**src/rtl/coin_pulse_transmitter.sv**
```systemverilog
// Coin pulse transmitter: sends 1..3 high pulses on UART_TXD per accepted coin,
// followed by a quiet gap. Coin code is one-hot {pentagon, triangle, circle}.
module coin_pulse_transmitter #(
    parameter int PULSE_HIGH = 131072,
    parameter int PULSE_LOW  = 131072,
    parameter int GAP_CYCLES = 70000000
) (
    input  logic       CLOCK_50,
    input  logic       reset,
    input  logic       coin_valid,
    input  logic [2:0] coin,
    output logic       coin_ready,
    output logic       UART_TXD,
    output logic       busy,
    output logic       coin_error,
    output logic [7:0] sent_count
);

    localparam logic [26:0] T_HIGH = 27'(PULSE_HIGH);
    localparam logic [26:0] T_LOW  = 27'(PULSE_LOW);
    localparam logic [26:0] T_GAP  = 27'(GAP_CYCLES);

    typedef enum logic [1:0] {IDLE, HIGH, LOW, GAP} state_t;

    state_t      state, state_nxt;
    logic [26:0] timer, timer_nxt;
    logic [1:0]  pcnt, pcnt_nxt;
    logic [1:0]  coin_n;
    logic        err_nxt;
    logic        cnt_inc;

    // Pulse count for the presented code; zero marks a non-one-hot code.
    always_comb begin
        coin_n = 2'd0;
        case (coin)
            3'b001:  coin_n = 2'd1;
            3'b010:  coin_n = 2'd2;
            3'b100:  coin_n = 2'd3;
            default: coin_n = 2'd0;
        endcase
    end

    always_comb begin
        state_nxt = state;
        timer_nxt = timer;
        pcnt_nxt  = pcnt;
        err_nxt   = 1'b0;
        cnt_inc   = 1'b0;
        case (state)
            IDLE: begin
                if (coin_valid) begin
                    if (coin_n != 2'd0) begin
                        state_nxt = HIGH;
                        timer_nxt = T_HIGH;
                        pcnt_nxt  = coin_n;
                    end else begin
                        err_nxt = 1'b1;
                    end
                end
            end
            HIGH: begin
                if (timer <= 27'd1) begin
                    state_nxt = LOW;
                    timer_nxt = T_LOW;
                end else begin
                    timer_nxt = timer - 27'd1;
                end
            end
            LOW: begin
                if (timer <= 27'd1) begin
                    pcnt_nxt = pcnt - 2'd1;
                    if (pcnt > 2'd1) begin
                        state_nxt = HIGH;
                        timer_nxt = T_HIGH;
                    end else begin
                        state_nxt = GAP;
                        timer_nxt = T_GAP;
                    end
                end else begin
                    timer_nxt = timer - 27'd1;
                end
            end
            GAP: begin
                if (timer <= 27'd1) begin
                    state_nxt = IDLE;
                    timer_nxt = 27'd0;
                    cnt_inc   = 1'b1;
                end else begin
                    timer_nxt = timer - 27'd1;
                end
            end
            default: state_nxt = IDLE;
        endcase
    end

    // TXD is registered from the next state so it rises on the cycle after acceptance.
    always_ff @(posedge CLOCK_50) begin
        if (reset) begin
            state      <= IDLE;
            timer      <= 27'd0;
            pcnt       <= 2'd0;
            UART_TXD   <= 1'b0;
            coin_error <= 1'b0;
            sent_count <= 8'd0;
        end else begin
            state      <= state_nxt;
            timer      <= timer_nxt;
            pcnt       <= pcnt_nxt;
            UART_TXD   <= (state_nxt == HIGH);
            coin_error <= err_nxt;
            if (cnt_inc)
                sent_count <= sent_count + 8'd1;
        end
    end

    assign coin_ready = (state == IDLE);
    assign busy       = (state != IDLE);

endmodule

```
**config.mk**
```make
export PLATFORM = asap7
export DESIGN_NAME = coin_pulse_transmitter
export DESIGN_NICKNAME = d
export VERILOG_FILES = /design/src/rtl/coin_pulse_transmitter.sv
export SDC_FILE = /design/constraint.sdc
export NUM_CORES = 1
export LEC_CHECK = 0
export ABC_AREA = 1
export BUFFER_PORTS_ARGS = -buffer_cell BUFx2_ASAP7_75t_R
export CORE_MARGIN = 1.5
export CORE_UTILIZATION = 40
export CORNER = BC
export CTS_BUF_LIST = BUFx4_ASAP7_75t_R BUFx8_ASAP7_75t_R
export DETAILED_ROUTE_END_ITERATION = 16
export GPL_TIMING_DRIVEN = 0
export SYNTH_ARGS = -nofsm -noshare
export SYNTH_HDL_FRONTEND = slang
export SYNTH_SLANG_ARGS = --single-unit
export TNS_END_PERCENT = 10
```
**constraint.sdc**
```tcl
# times in ps, capacitances in fF
create_clock -name CLOCK_50 -period 203 [get_ports CLOCK_50]
set_input_delay 20.3 -clock CLOCK_50 [delete_from_list [all_inputs] [get_ports CLOCK_50]]
set_output_delay 20.3 -clock CLOCK_50 [all_outputs]
set_load 1 [all_outputs]
```
==> results of run 1 <==
-- worst max-delay path: stages, from the launching register on --
cell	delay (ps)
DFFHQNx1	41
BUFx6f	18
NAND2x2	12
NOR2x2	17
NAND3x1	33
NOR2x1	21
NAND2x1	21
AND2x2	18
OAI21x1	8
AOI21x1	9
-- stage by stage --
stage	area [um^2]	hold WS (ps)	TNS (ps)
2_1_floorplan	47.79	23.06	-118.0
3_3_place_gp	51.23	37.89	-807.7
3_5_place_dp	51.23	37.67	-824.6
6_report	55.64	4.486	-92.27
5_1_grt	55.64	2.815	-330.1
4_1_cts	55.14	2.731	-90.44
-- cell type report --
type / count / area, um^2
Clock inverter: 3 / 0.5103
Multi-Input combinational cell: 291 / 32.18
Clock buffer: 5 / 0.5103
Buffer: 17 / 1.793
Inverter: 52 / 2.420
Fill cell: 598 / 58.66
Tap cell: 78 / 2.274
Sequential cell: 41 / 12.13
Timing Repair Buffer: 46 / 3.820
-- what timing repair did --
| action | CTS | global route |
|---|---|---|
| pin swaps | 26 | 18 |
| gates resized for setup | 19 | 7 |
| hold buffers | 2 | 0 |
| endpoints found under the setup margin | 40 | 38 |
| hold endpoints to repair | 1 | 0 |
| setup buffers | 24 | 3 |
| gates cloned | 1 | 0 |
-- flip-flops by register name, indices dropped and copies added, names as in the netlist --
name	cells
sent_count	8
pcnt	2
timer	27
state	2
UART_TXD	1
coin_error	1
-- layout by cell type, fill, tap and decap left out --
cell type	count
INVx2	6
BUFx6f	8
NOR2x1	48
NOR2x2	4
AND2x2	18
INVx1	45
BUFx3	30
INVx5	2
XOR2x2	11
DFFHQNx1	29
AOI21x1	38
AO21x1	19
BUFx4	5
BUFx2	25
CKINVDCx5p33	1
INVx4	1
AND5x1	1
NAND2x1	56
AND3x2	1
OR2x2	6
NAND3x2	1
AND4x1	3
DFFHQNx2	12
OA21x2	4
AND3x1	2
OR3x1	1
NAND2x2	14
XNOR2x2	6
NOR3x1	6
OAI21x1	29
NAND3x1	22
AOI211x1	1
-- cells by family (layout without fill, tap and decap cells) --
| kind of cell | count (synthesis) | count (layout) | share of synthesized area [%] |
|---|---|---|---|
| buffers and inverters | 69 | 123 | 8.387 |
| AOI/OAI and AO/OA | 91 | 91 | 21.12 |
| DFF | 41 | 41 | 25.10 |
| xor gates and xnor gates | 17 | 17 | 5.724 |
| and+or+nand+nor | 183 | 183 | 39.67 |
-- path summary, 6_finish.rpt --
| path | startpoint | depth (start not counted) | slack, ps | endpoint |
|---|---|---|---|---|
| worst max-delay path | timer[1] | 9 | -9 | timer[20] |
| worst min-delay path | coin[2] | 3 | 4 | coin_error |
| worst max register to register | timer[1] | 9 | -9 | timer[20] |
| worst min register to register | sent_count[2] | 2 | 47 | sent_count[2] |
-- synth_stat cells (8+ instances only) --
cell type	number	area, um^2
NAND2x1	61	5.336
INVx1	51	2.231
NOR2x1	49	4.287
DFFHQNx1	41	11.96
AOI21x1	38	4.432
OAI21x1	29	3.383
NAND3x1	23	3.689
AO21x1	19	1.662
AND2x2	18	1.575
XOR2x2	11	1.764
NAND2x2	9	1.312
BUFx2	8	0.5832
-- layer usage --
layer,global-route usage [%],routed length (um),vias up
M1,-,-,1372
M2,13.56,383,1812
M3,12.16,458,99
M4,1.687,46,15
M5,1.544,18,0
M6,0,0,0
M7,0,0,-
==> results.yml, run 1 <==
grt:
  overflow: 0
  grt_pass1_wl_um: 1508
  grt.total_usage_pct: 5.971
  grt_max_degree: 16
  grt_pass1_vias: 3147
placed_design:
  dp_slack_ps: -29.11
  dp_cells: 495
  port_buffers: 16
  place.detailed.hpwl_um: 657.2
  gp_congestion: 0.5344
cts:
  cts_tree: "done"
  cts_root_buf: "BUFx4"
  cts.sinks: 41
  clk_pin_slew_ps: 22
  cts_buffers: 5
  cts_buffer_depth: 2
  htreeDepth: 2
  clock_latency_ps: 45
final_layout:
  drive_above_1_share_pct: 34.07
  final_nets: 460
  finalNonFillerCells: 533
  post-route-util_pct: 48.68
  diodes: 0
  area_growth_pct: 16.80
timing:
  period_needed_ps: 212.4
  finalHoldViolCount: 0
  max_freq_mhz: 4707
  drv_slew: 0
  worst_slack_ps: -9.430
  skew_ps: 2.936
  rsz0062_at_grt: "true"
  fin_crit_sh_pct: 104.6
  max_slew_margin_pct: 78.56
  setup_violations: 30
  worst_pin_slew_ps: 68.59
route:
  wl_um: 907
  first_pass_iters: 2
  drt-initial-drc-count: 23
  viasPerCell: 6.188
  num_vias: 3298
  drt.antenna.violating_nets: 0
  drt-wirelength-per-cell_um: 1.702
  drc: 0
die:
  start_util_pct: 41.68
  io_pins: 18
  core-area_um2: 114.3
  die_h_um: 13.91
  num_rows: 39
  dieArea_um2: 193.5
  dieWidth_um: 13.91
synth:
  ys_ff_latch: 41
  synth_area_um2: 47.63
  synth_fp_nets: 407
  async_flop_share_pct: 0
  synth_cell_types: 25
  syn_avg_cell_area_um2: 0.1188
  yosys_warnings: 1
  ys_seq_area_share_pct: 25.10
  syn_inst: 401
  synth-main-ff-cell: "DFFHQNx1"
setup_path:
  start_kind: "flip-flop"
  crit_type: "reg2reg"
  cp_max_fo: 6
  required_ps: 237
  crit_arrival_ps: 246
  crit_path_end_kind: "flip-flop"
status:
  status: "complete, but fails checks"
  violations: "setup timing"
worst_hold_path:
  worst_hold_path_type: "in2reg"
job:
  cap_violations: 0
Power of run 1 is not shown: default switching activity piles up to over one toggle a cycle in this logic, so the estimate is an artifact.
==> inputs of run 2 (changes only) <==
GPL_TIMING_DRIVEN = 1   (was 0)
SKIP_CTS_REPAIR_TIMING = 1   (was not set)
==> run 2 against run 1 <==
Compared with the run above: the flow now finishes without violations; clock skew down 0.14 ps; first-iteration DRC count increased by 57%; via count up 0.61%; sequential cell count did not move; hold slack better by 1.3 ps; maximum frequency rose by 4.7%; global-route usage is 0.46 points lower; design area increased by 3.3%; count of clock-buffer cells in the layout increased by 1; critical path type unchanged.
==> results.yml, run 2 (synthesis results as in run 1) <==
die:
  dieArea_um2: 193.5
  core-area_um2: 114.3
  io_pins: 18
  dieWidth_um: 13.91
  die_h_um: 13.91
  start_util_pct: 41.68
  num_rows: 39
final_layout:
  drive_above_1_share_pct: 35.34
  largest_reg_flops: 27
  top_regs: "timer: 27 flops, sent_count: 8 flops"
  final_cell_mix: "NAND2x1 (60), BUFx3 (60), INVx1 (49), NOR2x1 (48), AOI21x1 (38)"
  final_nets: 486
  multiInputGateArea_um2: 31.93
  seq_area_um2: 12.10
  top_register: "timer"
  area_growth_pct: 20.63
  diodes: 0
  finalNonFillerCells: 559
  n_fill_cell: 611
timing:
  worst_slack_ps: 0.1650
  setup_tns_ps: 0
  skew_ps: 2.798
  holdWs_ps: 5.781
  fin_crit_sh_pct: 99.92
  max_freq_mhz: 4930
  period_needed_ps: 202.8
  max_slew_margin_pct: 79.12
  drv_slew: 0
  rsz0062_at_grt: "true"
  finalHoldViolCount: 0
  worst_pin_slew_ps: 66.83
  setup_violations: 0
cts:
  clk_pin_slew_ps: 19
  cts.sinks: 41
  cts_root_buf: "BUFx4"
  htreeDepth: 2
  clock_latency_ps: 43
  cts_buffers: 5
  cts_tree: "done"
  cts_buffer_depth: 2
worst_hold_path:
  hold_path_depth: 3
  hold_path_end: "coin_error"
  worst_hold_path_type: "in2reg"
  min_from: "coin[2]"
placed_design:
  port_buffers: 17
  gp_congestion: 0.5660
  place.detailed.hpwl_um: 685.1
  dp_cells: 539
  dp_slack_ps: -6.319
setup_path:
  crit_path_end_kind: "flip-flop"
  crit_type: "reg2reg"
  r2r_slack_ps: 0.2
  cp_max_fo: 7
  r2r_start: "timer[1]"
  r2r-end: "timer[9]"
  path_cells: "NAND2x2 -> NOR2x2 -> INVx1 -> AOI211x1 -> AOI21x1 -> BUFx6f -> AO21x1 -> AND2x2"
  max_stage_delay_ps: 53
  cpMaxStageDelayCell: "DFFHQNx2"
  required_ps: 239
  crit_arrival_ps: 239
  cp_top_family: "compound AO/OA/AOI/OAI gates"
  start_kind: "flip-flop"
  path_buf_inv: 2
  reg2regPathDepth: 8
route:
  drt.antenna.violating_nets: 0
  drt-wirelength-per-cell_um: 1.499
  num_vias: 3318
  drt-m2-wl_um: 360
  wl_um: 838
  m3_length_um: 423
  viasPerCell: 5.936
  drt-initial-drc-count: 36
  drc: 0
  wl_m4_um: 39
  first_pass_iters: 2
job:
  cap_violations: 0
grt:
  grt.total_usage_pct: 5.513
  overflow: 0
  grt_max_degree: 22
  grt_pass1_vias: 3220
  grt_pass1_wl_um: 1422
status:
  status: "finished clean"
run 2: cell types whose count changed in the layout (fill, tap and decap cells not counted), moves of 2 or more:
cell / change
BUFx2: -4
BUFx3: +30
DFFHQNx1: +2
DFFHQNx2: -2
INVx1: +4
INVx2: -4
NAND2x1: +4
NAND2x2: -4
run 2: cell type report:
type	instances	share of cell area (%)
well taps	78	3.958
flip-flops and latches	41	21.06
repair buffers	89	13.83
clock inverters	2	0.2791
clock buffers	6	1.193
multi-input cells	291	55.57
inverters	52	4.111
run 2: worst max path at each step:
stage | start | end | cells after the start
2_1_floorplan | timer[5] | sent_count[5] | 9
3_3_place_gp | timer[14] | timer[9] | 10
3_5_place_dp | timer[0] | timer[20] | 8
4_1_cts | timer[1] | timer[20] | 8
5_1_grt | timer[14] | timer[6] | 10
6_report | timer[1] | timer[9] | 8
run 2: through the flow:
step / area, um^2 / util (%)
2_1_floorplan: 47.79 / -
3_3_place_gp: 55.19 / 48.28
3_5_place_dp: 55.19 / 48.28
4_1_cts: 56.03 / 49.02
5_1_grt: 57.46 / 50.27
6_report: 57.46 / 50.27
run 2: worst reg2reg max path, stage delays in order, from the launching register on:
cell and delay (ps):
DFFHQNx2 53, NAND2x2 15, NOR2x2 16, INVx1 13, AOI211x1 21, AOI21x1 26, BUFx6f 22, AO21x1 16
AND2x2 14
run 2: layer usage:
metal	GRT usage (%)	part of all wire (%)	vias to the layer above
M6	0	0	0
M1	-	-	1424
M4	1.707	4.7	12
M5	1.210	1.7	0
M3	11.43	50	69
M2	12.33	43	1813
M7	0	0	-
Power of run 2 is left out for the same reason.
==> inputs of run 3 (changes only) <==
REMOVE_ABC_BUFFERS = 1   (was not set)
==> run 3 against run 2 <==
Compared with the run above: wire length grew 0.48%; the run now ends with setup timing unresolved; non-clock buffer count is 2 higher; sequential share of layout area about the same; largest cell class unchanged.
==> results.yml, run 3 (synthesis results as in run 1) <==
status:
  status: "complete, but fails checks"
  violations: "setup timing"
cts:
  clock_latency_ps: 42
  cts_root_buf: "BUFx4"
  cts_tree: "done"
  htreeDepth: 2
  cts_buffers: 5
  cts_buffer_depth: 2
  cts.sinks: 41
  clk_pin_slew_ps: 18
placed_design:
  placed_cell_area_um2: 54.70
  port_buffers: 17
  gp_congestion: 0.5459
  place.detailed.hpwl_um: 649.2
setup_path:
  r2r_start: "timer[14]"
  crit_arrival_ps: 237
  critical_path.startpoint: "timer[14]"
  r2r-end: "timer[12]"
  crit_path_end_kind: "flip-flop"
  endpoint: "timer[12]"
  start_kind: "flip-flop"
  reg2regPathDepth: 11
  crit_type: "reg2reg"
  cp_max_fo: 8
  r2r_slack_ps: -2
  required_ps: 235
timing:
  worst_slack_ps: -1.690
  fin_crit_sh_pct: 100.8
  rsz0062_at_grt: "true"
  drv_slew: 0
  max_freq_mhz: 4885
  worst_pin_slew_ps: 68.32
  finalHoldViolCount: 0
  max_slew_margin_pct: 78.65
  skew_ps: 2.186
  period_needed_ps: 204.7
  setup_violations: 7
route:
  num_vias: 3325
  drc: 0
  viasPerCell: 5.948
  drt.antenna.violating_nets: 0
  first_pass_iters: 3
  drt-initial-drc-count: 31
  drt-wirelength-per-cell_um: 1.506
  wl_um: 842
final_layout:
  post-route-util_pct: 50.19
  layout_commonest_cell: "BUFx3"
  stdcell_area_um2: 57.36
  top_register: "timer"
  n_fill_cell: 637
  top_regs: "timer: 27 flops, sent_count: 8 flops"
  final_nets: 488
  largest_reg_flops: 27
  area_growth_pct: 20.42
  drive_above_1_share_pct: 34.93
  final_cell_mix: "BUFx3 (64), NAND2x1 (59), INVx1 (49), NOR2x1 (49), AOI21x1 (38)"
  diodes: 0
grt:
  overflow: 0
  grt_pass1_wl_um: 1406
  use_m4_pct: 1.748
  grt.total_usage_pct: 5.416
  grt.m3_usage_pct: 11.29
  grt_max_degree: 27
  grt-busiest-layer: "M2"
  m2_usage_pct: 12.09
  grt_pass1_vias: 3148
die:
  num_rows: 39
  dieArea_um2: 193.5
  core-area_um2: 114.3
  dieWidth_um: 13.91
  io_pins: 18
  die_h_um: 13.91
  start_util_pct: 41.68
job:
  cap_violations: 0
worst_hold_path:
  worst_hold_path_type: "in2reg"
-- run 3: layer usage --
| layer | routed length [um] | up-vias | part of all wire [%] |
|---|---|---|---|
| M4 | 37 | 17 | 4.4 |
| M3 | 426 | 82 | 51 |
| M6 | 0 | 0 | 0 |
| M7 | 0 | - | 0 |
| M1 | - | 1426 | - |
| M5 | 16 | 2 | 1.9 |
| M2 | 362 | 1798 | 43 |
-- run 3: final cells by class --
class / instances / area (um^2) / area share [%]
Clock inverter: 1 / 0.05832 / 0.1017
Inverter: 52 / 2.362 / 4.118
Tap cell: 78 / 2.274 / 3.965
Sequential cell: 41 / 12.07 / 21.05
Timing Repair Buffer: 91 / 8.150 / 14.21
Multi-Input combinational cell: 291 / 31.93 / 55.67
Clock buffer: 5 / 0.5103 / 0.8897
-- run 3: worst min-delay path by stage --
stage                    start       endpoint  slack, ps  cells past startpoint
CTS                      reset  sent_count[2]        -11                      2
finish              coin_valid     coin_error          3                      3
global placement         reset  sent_count[2]         36                      2
detailed placement       reset  sent_count[2]         36                      2
global route        coin_valid     coin_error          1                      3
floorplan                reset        pcnt[1]         15                      1
-- run 3: stage by stage --
step           hold slack, ps  setup TNS [ps]  setup WS (ps)  std cells
2_1_floorplan           15.03           -1148         -50.60        384
3_3_place_gp            36.33          -218.9         -9.994        534
3_5_place_dp            36.49          -205.7         -9.227        534
4_1_cts                -10.76          -224.0         -9.126        540
5_1_grt                 1.119          -202.1         -10.05        559
6_report                2.598          -5.490         -1.690        559
-- run 3: worst max-delay path, cell delays in order, from the launching register on --
cell and delay, ps:
DFFHQNx2 51, BUFx3 18, NAND2x1 8, NOR2x1 11, NAND2x1 13, NOR2x1 13, NAND2x2 15, NAND2x2 10
AOI21x1 11, BUFx6f 19, OAI21x1 11, AOI21x1 10
Power of run 3 is left out for the same reason.
